`src/rtl/puf_ctrl_pkg.sv`:
```
// Shared types and LFSR constants for the PUF challenge sequencer.
package puf_ctrl_pkg;

  localparam int unsigned LFSR_W = 16;

  // Feedback taps: bits 15, 13, 12 and 10.
  localparam logic [LFSR_W-1:0] LFSR_TAPS     = 16'hB400;
  localparam logic [LFSR_W-1:0] LFSR_ZERO_SUB = 16'h0001;

  typedef enum logic [1:0] {
    IDLE,
    APPLY,
    DONE
  } state_e;

  // An all-zero seed would lock the LFSR, so it is replaced.
  function automatic logic [LFSR_W-1:0] lfsr_seed(input logic [LFSR_W-1:0] seed);
    return (seed == '0) ? LFSR_ZERO_SUB : seed;
  endfunction

  function automatic logic [LFSR_W-1:0] lfsr_next(input logic [LFSR_W-1:0] l);
    return {l[LFSR_W-2:0], ^(l & LFSR_TAPS)};
  endfunction

endpackage

```
`src/rtl/puf_challenge_ctrl_if.sv`:
```
// Response hand-off bus from the PUF sequencer to the key/ID consumer.
interface puf_challenge_ctrl_if #(
  parameter int unsigned RESP_BITS = 32
);

  logic [RESP_BITS-1:0] resp_data;
  logic                 resp_valid;
  logic                 resp_ready;

  modport master (
    output resp_data,
    output resp_valid,
    input  resp_ready
  );

  modport slave (
    input  resp_data,
    input  resp_valid,
    output resp_ready
  );

endinterface

```
`src/rtl/puf_lfsr16.sv`:
```
// 16-bit Fibonacci LFSR with seed load (zero-substituted) and single-step advance.
module puf_lfsr16
  import puf_ctrl_pkg::*;
(
  input  logic              clk,
  input  logic              rst,
  input  logic              load_i,
  input  logic              step_i,
  input  logic [LFSR_W-1:0] seed_i,
  output logic [LFSR_W-1:0] state_o
);

  logic [LFSR_W-1:0] lfsr_q, lfsr_d;

  always_comb begin
    lfsr_d = lfsr_q;
    if (load_i) begin
      lfsr_d = lfsr_seed(seed_i);
    end else if (step_i) begin
      lfsr_d = lfsr_next(lfsr_q);
    end
  end

  always_ff @(posedge clk) begin
    if (rst) begin
      lfsr_q <= LFSR_ZERO_SUB;
    end else begin
      lfsr_q <= lfsr_d;
    end
  end

  assign state_o = lfsr_q;

endmodule

```
`src/rtl/puf_challenge_ctrl.sv`:
```
// Arbiter-PUF sequencer: applies LFSR challenges, samples responses, packs a word.
// Optional majority vote per challenge when PUF_MAJORITY_VOTE_EN is defined.
module puf_challenge_ctrl
  import puf_ctrl_pkg::*;
#(
  parameter int unsigned CHAL_W    = 4,
  parameter int unsigned RESP_BITS = 32,
  parameter int unsigned SETTLE    = 4,
  parameter int unsigned VOTES     = 3
) (
  input  logic                clk,
  input  logic                rst,
  input  logic                start_i,
  input  logic [LFSR_W-1:0]   seed_i,
  output logic [CHAL_W-1:0]   challenge_o,
  input  logic                puf_resp_i,
  output logic                busy_o,
  puf_challenge_ctrl_if.master resp_if
);

  localparam int unsigned IDX_W = (RESP_BITS > 1) ? $clog2(RESP_BITS) : 1;
  localparam int unsigned CNT_W = (SETTLE > 1) ? $clog2(SETTLE) : 1;

  if (CHAL_W == 0 || CHAL_W > LFSR_W || RESP_BITS == 0 || RESP_BITS > 64 ||
      SETTLE == 0 || VOTES < 3 || (VOTES % 2) == 0) begin : g_param_check
    $error("puf_challenge_ctrl: illegal parameter set");
  end

  state_e               state_q, state_d;
  logic [IDX_W-1:0]     idx_q, idx_d;
  logic [CNT_W-1:0]     cnt_q, cnt_d;
  logic [CHAL_W-1:0]    challenge_q, challenge_d;
  logic [RESP_BITS-1:0] data_q, data_d;
  logic                 valid_q, valid_d;
  logic                 busy_q, busy_d;

  logic                 lfsr_load, lfsr_step;
  logic [LFSR_W-1:0]    lfsr_state;
  logic                 settle_end;
  logic                 sample, sample_bit;

`ifdef PUF_MAJORITY_VOTE_EN
  localparam int unsigned VOTE_W = $clog2(VOTES + 1);
  localparam int unsigned VIDX_W = $clog2(VOTES);

  logic [VIDX_W-1:0] vote_q, vote_d;
  logic [VOTE_W-1:0] ones_q, ones_d;
  logic [VOTE_W-1:0] ones_sum;
`endif

  puf_lfsr16 u_lfsr (
    .clk     (clk),
    .rst     (rst),
    .load_i  (lfsr_load),
    .step_i  (lfsr_step),
    .seed_i  (seed_i),
    .state_o (lfsr_state)
  );

  assign settle_end = (cnt_q == CNT_W'(SETTLE - 1));

  // Next-state and datapath control.
  always_comb begin
    state_d     = state_q;
    idx_d       = idx_q;
    cnt_d       = cnt_q;
    challenge_d = challenge_q;
    data_d      = data_q;
    valid_d     = valid_q;
    busy_d      = busy_q;
    lfsr_load   = 1'b0;
    lfsr_step   = 1'b0;
    sample      = 1'b0;
    sample_bit  = 1'b0;
`ifdef PUF_MAJORITY_VOTE_EN
    vote_d      = vote_q;
    ones_d      = ones_q;
    ones_sum    = ones_q + VOTE_W'(puf_resp_i);
`endif

    case (state_q)
      IDLE: begin
        if (start_i) begin
          state_d     = APPLY;
          lfsr_load   = 1'b1;
          challenge_d = CHAL_W'(lfsr_seed(seed_i));
          idx_d       = '0;
          cnt_d       = '0;
          data_d      = '0;
          busy_d      = 1'b1;
`ifdef PUF_MAJORITY_VOTE_EN
          vote_d      = '0;
          ones_d      = '0;
`endif
        end
      end

      APPLY: begin
        cnt_d = settle_end ? '0 : cnt_q + CNT_W'(1);
        if (settle_end) begin
`ifdef PUF_MAJORITY_VOTE_EN
          if (vote_q == VIDX_W'(VOTES - 1)) begin
            sample     = 1'b1;
            sample_bit = (ones_sum > VOTE_W'(VOTES / 2));
            vote_d     = '0;
            ones_d     = '0;
          end else begin
            vote_d     = vote_q + VIDX_W'(1);
            ones_d     = ones_sum;
          end
`else
          sample     = 1'b1;
          sample_bit = puf_resp_i;
`endif
        end
        if (sample) begin
          data_d[idx_q] = sample_bit;
          lfsr_step     = 1'b1;
          challenge_d   = CHAL_W'(lfsr_next(lfsr_state));
          if (idx_q == IDX_W'(RESP_BITS - 1)) begin
            state_d = DONE;
            valid_d = 1'b1;
          end else begin
            idx_d = idx_q + IDX_W'(1);
          end
        end
      end

      DONE: begin
        if (resp_if.resp_ready) begin
          state_d = IDLE;
          valid_d = 1'b0;
          busy_d  = 1'b0;
        end
      end

      default: state_d = IDLE;
    endcase
  end

  always_ff @(posedge clk) begin
    if (rst) begin
      state_q     <= IDLE;
      idx_q       <= '0;
      cnt_q       <= '0;
      challenge_q <= '0;
      data_q      <= '0;
      valid_q     <= 1'b0;
      busy_q      <= 1'b0;
`ifdef PUF_MAJORITY_VOTE_EN
      vote_q      <= '0;
      ones_q      <= '0;
`endif
    end else begin
      state_q     <= state_d;
      idx_q       <= idx_d;
      cnt_q       <= cnt_d;
      challenge_q <= challenge_d;
      data_q      <= data_d;
      valid_q     <= valid_d;
      busy_q      <= busy_d;
`ifdef PUF_MAJORITY_VOTE_EN
      vote_q      <= vote_d;
      ones_q      <= ones_d;
`endif
    end
  end

  assign challenge_o        = challenge_q;
  assign busy_o             = busy_q;
  assign resp_if.resp_data  = data_q;
  assign resp_if.resp_valid = valid_q;

endmodule

```
`src/flat_wrapper.sv`:
```
// flat-port wrapper written by rule: the top's interface ports become plain ports
module puf_challenge_ctrl_flat import puf_ctrl_pkg::*;
#(
  parameter int unsigned CHAL_W    = 4,
  parameter int unsigned RESP_BITS = 32,
  parameter int unsigned SETTLE    = 4,
  parameter int unsigned VOTES     = 3
)
  (clk, rst, start_i, seed_i, challenge_o, puf_resp_i, busy_o, resp_if_resp_data, resp_if_resp_valid, resp_if_resp_ready);
  puf_challenge_ctrl_if #(.RESP_BITS(RESP_BITS)) resp_if_i ();
  input  logic clk;
  input  logic rst;
  input  logic start_i;
  input  logic [LFSR_W-1:0] seed_i;
  output logic [CHAL_W-1:0] challenge_o;
  input  logic puf_resp_i;
  output logic busy_o;
  output wire logic [$bits(resp_if_i.resp_data)-1:0] resp_if_resp_data;
  output wire logic [$bits(resp_if_i.resp_valid)-1:0] resp_if_resp_valid;
  input wire logic [$bits(resp_if_i.resp_ready)-1:0] resp_if_resp_ready;
  assign resp_if_resp_data = resp_if_i.resp_data;
  assign resp_if_resp_valid = resp_if_i.resp_valid;
  assign resp_if_i.resp_ready = resp_if_resp_ready;
  puf_challenge_ctrl #(.CHAL_W(CHAL_W), .RESP_BITS(RESP_BITS), .SETTLE(SETTLE), .VOTES(VOTES)) u_core (.clk(clk), .rst(rst), .start_i(start_i), .seed_i(seed_i), .challenge_o(challenge_o), .puf_resp_i(puf_resp_i), .busy_o(busy_o), .resp_if(resp_if_i));
endmodule
```
`config.mk`:
```
export PLATFORM = asap7
export DESIGN_NAME = puf_challenge_ctrl_flat
export DESIGN_NICKNAME = d
export VERILOG_FILES = /design/src/rtl/puf_ctrl_pkg.sv /design/src/rtl/puf_challenge_ctrl_if.sv /design/src/rtl/puf_lfsr16.sv /design/src/rtl/puf_challenge_ctrl.sv /design/src/flat_wrapper.sv
export SDC_FILE = /design/constraint.sdc
export NUM_CORES = 1
export LEC_CHECK = 0
export BUFFER_PORTS_ARGS = -buffer_cell BUFx4_ASAP7_75t_R
export CORE_MARGIN = 1
export CORE_UTILIZATION = 57
export CORNER = BC
export CTS_CLUSTER_DIAMETER = 30
export DETAILED_ROUTE_END_ITERATION = 16
export GPL_ROUTABILITY_DRIVEN = 0
export PLACE_DENSITY = 0.81
export SYNTH_ARGS = -nofsm -noshare
export SYNTH_HDL_FRONTEND = slang
export SYNTH_SLANG_ARGS = --single-unit
```
`constraint.sdc`:
```
# times in ps, capacitances in fF
create_clock -name clk -period 190 [get_ports clk]
set_input_delay 38 -clock clk [delete_from_list [all_inputs] [get_ports clk]]
set_output_delay 38 -clock clk [all_outputs]
set_load 0.5 [all_outputs]
```
==> results.md, run 1 <==
* Outcome: finished clean
* Antenna-violating nets left at 0
* CTS Buf Count at 9
* Tmin final at 184 ps
* Final Hold Fails at 0
* M3 wire len at 447 um
* Placed cells at 487
* Via total after detailed routing at 3,773
* Worst-Skew Late Latency at 46 ps
* DR top layer: M5
* Leak pwr at 36.1 nW
* CTS Buffer Depth at 2
* Fmax at 5.43 GHz
* GRT overflow at 0
* DP Wirelength at 679 um
* Area of the mapped netlist at 48.7 sq um
* Total die area at 126 sq um
* Final TNS setup at 0 ps
* CTS Root Cell: BUFx2
* CP max FO at 33
* Vias per Instance at 7.52
* Worst setup EP type: flip-flop
* Worst-path clk slew at 23 ps
* Final Skew at 3.76 ps
* Seq/Total Area, Yosys at 0.377
* Syn_nets at 403
* CP Data Arrival Time at 222 ps
* Row count at 33
* CTS sink cnt at 63
* Count of cell types in the netlist at 29
* Routed wl M4 at 109 um
* CP Launch Type: flip-flop
* Vias in the first global route at 3,489
* Die Y at 11.2 um
* Top-Level Pins at 59
* Syn avg cell area at 0.128 sq um
* DRC viols at 0
* Routed wire length at 943 um
* Ratio of cells with drive above 1 in the final layout at 0.310
* Max_cap viols at 0
* Peak VDD IR at 5.23 mV
* Die X-Extent at 11.2 um
* CTS tree: built
* Most frequent cells in the layout: 62 x DFFHQNx1, 58 x BUFx4, 48 x INVx1
* CP required at 228 ps
* M2 wire length at 345 um
* # fillers at 438
* NumNets Final at 453
* Cts hold-fix bufs at 0
* Synth Warn # at 1
* # H-tree levels at 3
* Syn-to-layout area delta at 17.6%
* N_diodes at 0
* RSZ-0062 raised after global routing: false
* Starting density of the core at 0.596
* DR pass1 iterations at 4
* GRT Total Usage at 0.0929
* Final setup violation count at 0
* Fin. max-slew vios at 0
* Rel. slew slack at 0.750
* Routed wire per std cell at 1.88 um
* Worst Reg-to-Reg Cells at 6
* Core Area at 81.8 sq um
* Pwr/cell area at 19,700 nW/um^2
* Largest net degree at the start of global routing at 34
* Final worst-path cycle share at 0.968
* Buffers on Ports at 58
* First-pass GRT wire length at 1.55 mm
* Layout Cells excl Fill at 502
* Hold WC Path Type: in -> reg
* WHS Path Cells at 3
* DR iter-0 viols at 118
* Commonest non-fill, non-tap cell in the layout: DFFHQNx1
* Slew @ Worst Pin at 79.9 ps
* WS Path Type: reg -> reg
* Synth Instances at 382
* Flops & latches, synth at 63
[through the flow]
| stage | utilization | total power [W] | cell area (sq um) | hold slack, ps | setup slack, ps |
|---|---|---|---|---|---|
| final | 0.701 | 0.00113 | 57.3 | 13.6 | 6.00 |
| after global routing | 0.701 | 0.00115 | 57.3 | 11.5 | 2.80 |
| after CTS | 0.700 | 0.00113 | 57.3 | 13.1 | 6.68 |
| after detailed placement | 0.676 | 0.000713 | 55.3 | 36.1 | 4.01 |
| after global placement | 0.676 | 0.000712 | 55.3 | 35.7 | 7.49 |
| after floorplan | - | 0.000684 | 48.7 | 34.9 | 15.4 |
[where the power goes]
group | switching (W) | internal [W] | total [W]
Combinational | 0.0000805 | 0.0000835 | 0.000164
Clock | 0.000179 | 0.000257 | 0.000436
Sequential | 0.0000124 | 0.000517 | 0.000530
Total | 0.000272 | 0.000858 | 0.00113
[cell usage after synthesis]
master / count / area [sq um]
OA21x2: 2 / 0.204
AOI21x1: 12 / 1.40
INVx2: 1 / 0.0583
OR2x2: 10 / 0.875
BUFx3: 5 / 0.437
AO33x2: 1 / 0.146
DFFHQNx1: 63 / 18.4
AOI211x1: 12 / 2.10
AOI22x1: 1 / 0.146
OR3x1: 16 / 1.40
AND2x2: 6 / 0.525
AO32x1: 31 / 3.62
BUFx2: 24 / 1.75
OAI21x1: 3 / 0.350
OA211x2: 15 / 1.75
XOR2x2: 2 / 0.321
NOR2x1: 8 / 0.700
AO31x2: 4 / 0.933
OR5x1: 12 / 1.40
NAND2x1: 23 / 2.01
AND3x1: 13 / 1.14
AND4x1: 4 / 0.408
OR4x1: 13 / 1.33
BUFx4f: 2 / 0.233
BUFx6f: 7 / 1.02
NAND3x1: 1 / 0.160
INVx1: 48 / 2.10
XNOR2x2: 1 / 0.160
AO21x1: 42 / 3.67
[worst paths after layout]
path	from	endpoint	slack, ps
worst max-delay path	u_core.state_q[0]	u_core.resp_if.resp_data[15]	6
worst min-delay path	seed_i[3]	u_core.u_lfsr.state_o[3]	14
worst max register to register	u_core.state_q[0]	u_core.resp_if.resp_data[15]	6
worst min register to register	u_core.u_lfsr.state_o[2]	u_core.u_lfsr.state_o[2]	36
[logic make-up after synthesis]
kind of cell / Yosys count / synth area share
and+or+nand+nor: 106 / 0.204
xor gates and xnor gates: 3 / 0.00988
AOI/OAI and AO/OA: 123 / 0.294
DFF: 63 / 0.377
buffers and inverters: 87 / 0.115
[layout make-up]
cell class	count	area, sq um	area share
Clock buffer	15	1.98	0.0346
Inverter	49	2.16	0.0377
Multi-Input combinational cell	232	24.7	0.432
Sequential cell	63	18.4	0.321
Tap cell	66	1.92	0.0336
Timing Repair Buffer	77	8.11	0.141
[layer usage]
layer / track usage / vias up
M3: 0.179 / 296
M7: 0 / -
M4: 0.0271 / 55
M1: - / 1481
M2: 0.212 / 1941
M5: 0.0355 / 0
M6: 0 / 0
[state kept, by name, summed over array words and instances, names as in the netlist]
signal	flops
u_core.state_q	2
u_core.resp_if.resp_valid	1
u_core.challenge_o	4
u_core.cnt_q	2
u_core.u_lfsr.state_o	16
u_core.idx_q	5
u_core.resp_if.resp_data	32
u_core.busy_o	1
[what timing repair did]
action	in CTS	in global routing
setup endpoints to repair	0	2
setup buffers	0	0
gates resized for setup	0	1
[critical path: stages, from the launching register on]
cell and delay [ps]:
DFFHQNx2 54, BUFx3 20, NAND2x1 14, AO21x1 21
BUFx6f 24, AO21x1 16, AO33x2 21
Power figures use the tool's default switching activity.
==> run 2, diff against run 1 <==
--- a/config.mk
+++ b/config.mk
@@ -12,7 +12,7 @@
 export CTS_CLUSTER_DIAMETER = 30
 export DETAILED_ROUTE_END_ITERATION = 16
 export GPL_ROUTABILITY_DRIVEN = 0
-export PLACE_DENSITY = 0.81
+export PLACE_DENSITY_LB_ADDON = 0.08
 export SYNTH_ARGS = -nofsm -noshare
 export SYNTH_HDL_FRONTEND = slang
 export SYNTH_SLANG_ARGS = --single-unit
==> run 2 against run 1 <==
Combinational power about the same. First-iteration DRC count rose by 17%. Global-route usage is 0.44 points higher. Largest cell class unchanged. Clock power up 6.2%. Clock skew grew 1.2 ps. Critical endpoint is now u_core.u_lfsr.state_o[7]. Critical path type unchanged. Cell count rose by 1.0%. Power increased by 2.3%. Count of clock-buffer cells in the layout is 3 lower. Hold slack lost 0.78 ps.
==> results.md, run 2 (same netlist as run 1, synthesis figures left out) <==
* Die Y at 11.2 um (unchanged)
* Die X-Extent at 11.2 um (unchanged)
* DR pass1 iterations at 4 (unchanged)
* Starting density of the core at 0.596 (unchanged)
* Final setup violation count at 0 (unchanged)
* Tmin final at 185 ps (+0.973 ps)
* Final Hold Fails at 0 (unchanged)
* CTS sink cnt at 63 (unchanged)
* # fillers at 434 (-0.91%)
* Ratio of cells with drive above 1 in the final layout at 0.320 (+0.0101)
* GRT overflow at 0 (unchanged)
* Row count at 33 (unchanged)
* CP max FO at 21 (-36%)
* Routed wire length at 960 um (+1.8%)
* CTS Buf Count at 9 (unchanged)
* N_diodes at 0 (unchanged)
* Vias in the first global route at 3,543 (+1.5%)
* Syn-to-layout area delta at 18.0%
* Final TNS setup at 0 ps (unchanged)
* Largest net degree at the start of global routing at 32 (-5.9%)
* Buffers on Ports at 58 (unchanged)
* CTS Root Cell: BUFx2
* Setup bufs post-CTS at 0 (unchanged)
* DP Wirelength at 684 um (+0.72%)
* Critical Path Max Stage Delay at 57 ps (+3 ps)
* Worst-path clk slew at 26 ps (+3 ps)
* CP required at 225 ps (-2 ps)
* Fmax at 5.41 GHz (-0.53%)
* Most frequent cells in the layout: 61 x DFFHQNx1, 58 x BUFx4, 48 x INVx1
* Final Skew at 4.94 ps (+1.18 ps)
* FF-to-FF setup slack at 5 ps (about the same)
* Rel. slew slack at 0.751 (+0.000838)
* Cell chain of the critical path: OR3x1 > AO21x1 > BUFx6f > BUFx3 > AOI211x1
* Hold WC Path Type: in -> reg
* Total die area at 126 sq um (unchanged)
* DR iter-0 viols at 138 (+17%)
* CP Launch Type: flip-flop
* Worst setup EP type: flip-flop
* CTS tree: built
* Slowest CP cell: DFFHQNx2
* Peak VDD IR at 7.31 mV (+40%)
* Top-Level Pins at 59 (unchanged)
* Vias per Instance at 7.34 (-2.4%)
* CTS Buffer Depth at 2 (unchanged)
* Routed wire per std cell at 1.89 um (+0.80%)
* CP Data Arrival Time at 220 ps (about the same)
* Slew @ Worst Pin at 79.6 ps (-0.268 ps)
* Worst reg2reg startpoint: u_core.state_q[0]
* Pwr/cell area at 20,100 nW/um^2 (+2.0%)
* Leak pwr at 36.2 nW (+0.39%)
* Final worst-path cycle share at 0.974 (+0.00512)
* Core Area at 81.8 sq um (unchanged)
* NumNets Final at 457 (+0.88%)
* # H-tree levels at 3 (unchanged)
* DRC viols at 0 (unchanged)
* Commonest non-fill, non-tap cell in the layout: DFFHQNx1
* First-pass GRT wire length at 1.59 mm (+2.8%)
* Antenna-violating nets left at 0 (unchanged)
* RSZ-0062 raised after global routing: false
* Worst Hold Launch: seed_i[3]
* Worst-Skew Late Latency at 48 ps (+3 ps)
* Outcome: finished clean
* Layout Utilization at 0.703 (+0.00250)
* Number of flip-flops in the largest register at 32 (unchanged)
* Via total after detailed routing at 3,720 (-1.4%)
* GRT Total Usage at 0.0973 (+0.00442)
* WS Path Type: reg -> reg
* Max_cap viols at 0 (unchanged)
* CP startpoint: u_core.state_q[0]
* Fin. max-slew vios at 0 (unchanged)
## run 2: layer usage
layer | routed length [um] | track usage
M2 | 355 | 0.214
M3 | 472 | 0.197
M4 | 103 | 0.0287
M5 | 29 | 0.0345
M6 | 0 | 0
M7 | 0 | 0
## run 2: worst paths after layout
check | cells past startpoint | end
hold / removal | 3 | u_core.u_lfsr.state_o[3]
setup reg to reg | 5 | u_core.u_lfsr.state_o[7]
hold reg to reg | 1 | u_core.u_lfsr.state_o[1]
setup / recovery | 5 | u_core.u_lfsr.state_o[7]
## run 2: cell type report
cell class,instances,area [sq um],area share
clock inverter,4,0.350,0.00609
clock buffer,12,1.76,0.0307
sequential,63,18.4,0.320
inverter,49,2.16,0.0375
tap,66,1.92,0.0335
timing repair buffer,81,8.16,0.142
multi-input combinational,232,24.7,0.430
## run 2: where the power goes
group | internal, W | total (W) | leakage [nW] | switching (W)
sequential | 0.000518 | 0.000531 | 10.4 | 0.0000130
clock | 0.000253 | 0.000463 | 1.79 | 0.000210
combinational | 0.0000834 | 0.000163 | 24.1 | 0.0000791
## run 2: critical path, delay by kind of cell, from the launching register on
family | cells | cell delay (ps)
AND/OR/NAND/NOR | 1 | 28
flip-flops | 1 | 57
AO/OA/AOI/OAI | 2 | 33
buffers and inverters | 2 | 47
## run 2: repair_timing
action / CTS / global route
hold buffers: 0 / 0
endpoints found under the setup margin: 0 / 2
gates resized for setup: 0 / 2
## run 2: per-stage QoR
| stage | std cells | hold slack, ps | setup slack (ps) | instance area, sq um | power, W |
|---|---|---|---|---|---|
| after global routing | 507 | 10.2 | 1.87 | 57.5 | 0.00118 |
| after floorplan | 382 | 34.9 | 15.4 | 48.7 | 0.000684 |
| after global placement | 491 | 35.8 | 6.50 | 55.4 | 0.000712 |
| final | 507 | 12.8 | 5.02 | 57.5 | 0.00116 |
| after CTS | 507 | 11.8 | 6.71 | 57.5 | 0.00116 |
| after detailed placement | 491 | 36.0 | 6.53 | 55.4 | 0.000713 |
==> run 3, diff against run 2 <==
--- a/config.mk
+++ b/config.mk
@@ -5,12 +5,12 @@
 export SDC_FILE = /design/constraint.sdc
 export NUM_CORES = 1
 export LEC_CHECK = 0
-export BUFFER_PORTS_ARGS = -buffer_cell BUFx4_ASAP7_75t_R
 export CORE_MARGIN = 1
 export CORE_UTILIZATION = 57
 export CORNER = BC
 export CTS_CLUSTER_DIAMETER = 30
 export DETAILED_ROUTE_END_ITERATION = 16
+export DONT_BUFFER_PORTS = 1
 export GPL_ROUTABILITY_DRIVEN = 0
 export PLACE_DENSITY_LB_ADDON = 0.08
 export SYNTH_ARGS = -nofsm -noshare
==> constraint.sdc (replaced) <==
# times in ps, capacitances in fF
create_clock -name clk -period 160 [get_ports clk]
set_input_delay 32 -clock clk [delete_from_list [all_inputs] [get_ports clk]]
set_output_delay 32 -clock clk [all_outputs]
set_load 0.5 [all_outputs]
==> run 3 against run 2 <==
The run now ends with hold timing, setup timing unresolved. Cell count is 3.0% lower. Cell area decreased by 1.2%. Routed wire length rose by 7.6%. Sequential share of layout area up 0.43 points. Combinational power is 16% higher. Clock power up 19%. Fmax increased by 13%. Largest power group unchanged.
==> results.md, run 3 (same netlist as run 1, synthesis figures left out) <==
* Outcome: finished, violations left
* Failing checks: hold timing, setup timing
* CTS sink cnt at 63 (unchanged)
* Seq pwr share at 0.460 (about the same)
* Die Y at 11.2 um (unchanged)
* CP required at 194 ps (-32 ps)
* Clock share of power at 0.402 (about the same)
* Number of flip-flops in the largest register at 32 (unchanged)
* CP max FO at 7 (-67%)
* Tmin final at 164 ps (-20.8 ps)
* Final TNS setup at -81.9 ps (-81.9 ps)
* WHS Path Cells at 1 (-2)
* Vias in the first global route at 3,454 (-2.5%)
* Reg2reg end: u_core.u_lfsr.state_o[15]
* DR iter-0 viols at 94 (-32%)
* Critical Path Max Stage Delay at 44 ps (-12 ps)
* Via total after detailed routing at 3,757 (+0.99%)
* Syn-to-layout area delta at 16.6%
* Buf/Inv on CP at 2 (unchanged)
* CP Data Arrival Time at 198 ps (-22 ps)
* Core Area at 81.8 sq um (unchanged)
* Fmax at 6.09 GHz (+13%)
* Pwr/cell area at 24,100 nW/um^2 (+20%)
* RSZ-0062 raised after global routing: true
* N_diodes at 0 (unchanged)
* Slowest CP cell: DFFHQNx1
* First-pass GRT wire length at 1.62 mm (+1.9%)
* Buffers on Ports at 0 (-100%)
* Cell chain of the critical path: BUFx6f > AND3x2 > BUFx6f > NAND2x1 > OA211x2 > AOI211x1
* Final worst-path cycle share at 1.03 (+0.0523)
* Worst reg2reg startpoint: u_core.state_q[0]
* Final setup violation count at 43 (+43)
* Worst Reg-to-Reg Cells at 6 (+1)
* Fin. max-slew vios at 0 (unchanged)
* CTS Buffer Depth at 2 (unchanged)
* GRT overflow at 0 (unchanged)
* DP Wirelength at 712 um (+4.1%)
* Worst-path clk slew at 26 ps (about the same)
* WS Path Type: reg -> reg
* CTS Root Cell: BUFx2
* NumNets Final at 442 (-3.3%)
* Layout Utilization at 0.694 (-0.00873)
* Sw Ratio at 0.245 (-0.0169)
* Combinational share of power at 0.138 (-0.003)
* Antenna-violating nets left at 0 (unchanged)
* CP most frequent cell: BUFx6f
* Cts hold-fix bufs at 7 (+7)
* Routed wl M4 at 119 um (+16%)
* Largest net degree at the start of global routing at 28 (-13%)
* CP Launch Type: flip-flop
* Starting density of the core at 0.596 (unchanged)
* DRC viols at 0 (unchanged)
* Routed wire per std cell at 2.10 um (+11%)
* Routed wire length at 1.03 mm (+7.6%)
* DR pass1 iterations at 4 (unchanged)
* Worst Hold Launch: rst
* Top-Level Pins at 59 (unchanged)
* WHS Endpoint: u_core.challenge_o[3]
* Row count at 33 (unchanged)
* Total die area at 126 sq um (unchanged)
* Total power at 0.00137 W (+18%)
* CTS Buf Count at 9 (unchanged)
* Worst setup EP type: flip-flop
* Die X-Extent at 11.2 um (unchanged)
* CTS tree: built
* GRT Total Usage at 0.101 (+0.00360)
* Worst-Skew Late Latency at 46 ps (-2 ps)
* Ratio of cells with drive above 1 in the final layout at 0.322 (+0.00187)
* # H-tree levels at 3 (unchanged)
* FF-to-FF setup slack at -4 ps (-9 ps)
* Slew @ Worst Pin at 69.7 ps (-9.94 ps)
* Peak VDD IR at 9.73 mV (+33%)
* Final Skew at 3.99 ps (-0.952 ps)
* M2 wire length at 389 um (+9.6%)
* Commonest non-fill, non-tap cell in the layout: DFFHQNx1
* Hold WC Path Type: in -> reg
* Vias per Instance at 7.64 (+4.1%)
* M3 wire len at 468 um (-0.85%)
* Largest delay contributor family on the critical path: flip-flops
* Final Hold Fails at 23 (+23)
* Leak pwr at 37.2 nW (+2.6%)
* Final setup margin at -4.14 ps (-9.16 ps)
* Max_cap viols at 0 (unchanged)
* P_int at 0.00103 W (+21%)
* Most frequent cells in the layout: 60 x DFFHQNx1, 47 x INVx1, 41 x AO21x1, 41 x BUFx3, 31 x AO32x1
* Hold slack final at -21.4 ps (-34.2 ps)
* Rel. slew slack at 0.782 (+0.0311)
* Psw at 0.000334 W (+11%)
[run 3: layer usage]
metal  part of all wire  GRT usage
M7                    0          0
M6                    0          0
M5                0.053     0.0375
M4                 0.12     0.0323
M3                 0.45      0.190
M2                 0.38      0.236
[run 3: what timing repair did]
action | 4_1_cts | 5_1_grt
pin swaps | 5 | 4
setup buffers | 3 | 1
setup endpoints to repair | 48 | 52
cloned | 3 | 0
gates resized for setup | 17 | 5
endpoints found under the hold margin | 33 | 24
[run 3: stage by stage]
stage | worst slack, ps | hold WS (ps) | instance area (sq um) | std cells
3_3_place_gp | -7.74 | 29.0 | 52.7 | 462
3_5_place_dp | -8.61 | 29.1 | 52.7 | 462
4_1_cts | -2.72 | -22.6 | 56.5 | 491
5_1_grt | -8.29 | -23.0 | 56.8 | 492
2_1_floorplan | -9.41 | 34.9 | 49.4 | 382
6_report | -4.14 | -21.4 | 56.8 | 492
[run 3: final cells by class]
type / count / area [sq um]
fill: 440 / 25.0
multi-input combinational: 232 / 25.4
timing repair buffer: 66 / 6.72
tap: 66 / 1.92
clock buffer: 14 / 2.00
inverter: 49 / 2.17
sequential: 63 / 18.4
clock inverter: 2 / 0.146
[run 3: worst max path at each step]
stage	start	end	slack, ps	depth (start not counted)
4_1_cts	u_core.state_q[0]	u_core.u_lfsr.state_o[15]	-3	6
6_report	u_core.state_q[0]	u_core.u_lfsr.state_o[15]	-4	6
3_5_place_dp	u_core.cnt_q[1]	u_core.resp_if.resp_data[29]	-9	5
3_3_place_gp	u_core.idx_q[0]	u_core.resp_if.resp_data[0]	-8	5
5_1_grt	u_core.state_q[1]	u_core.resp_if.resp_data[29]	-8	4
2_1_floorplan	u_core.idx_q[3]	u_core.idx_q[3]	-9	5
[run 3: power by group through the flow]
stage	combinational [W]	sequential, W	clock [W]
finish	0.000189	0.000628	0.000549
global route	0.000197	0.000629	0.000571
CTS	0.000189	0.000628	0.000551
detailed placement	0.000174	0.000652	0
global placement	0.000173	0.000652	0
floorplan	0.000172	0.000650	0
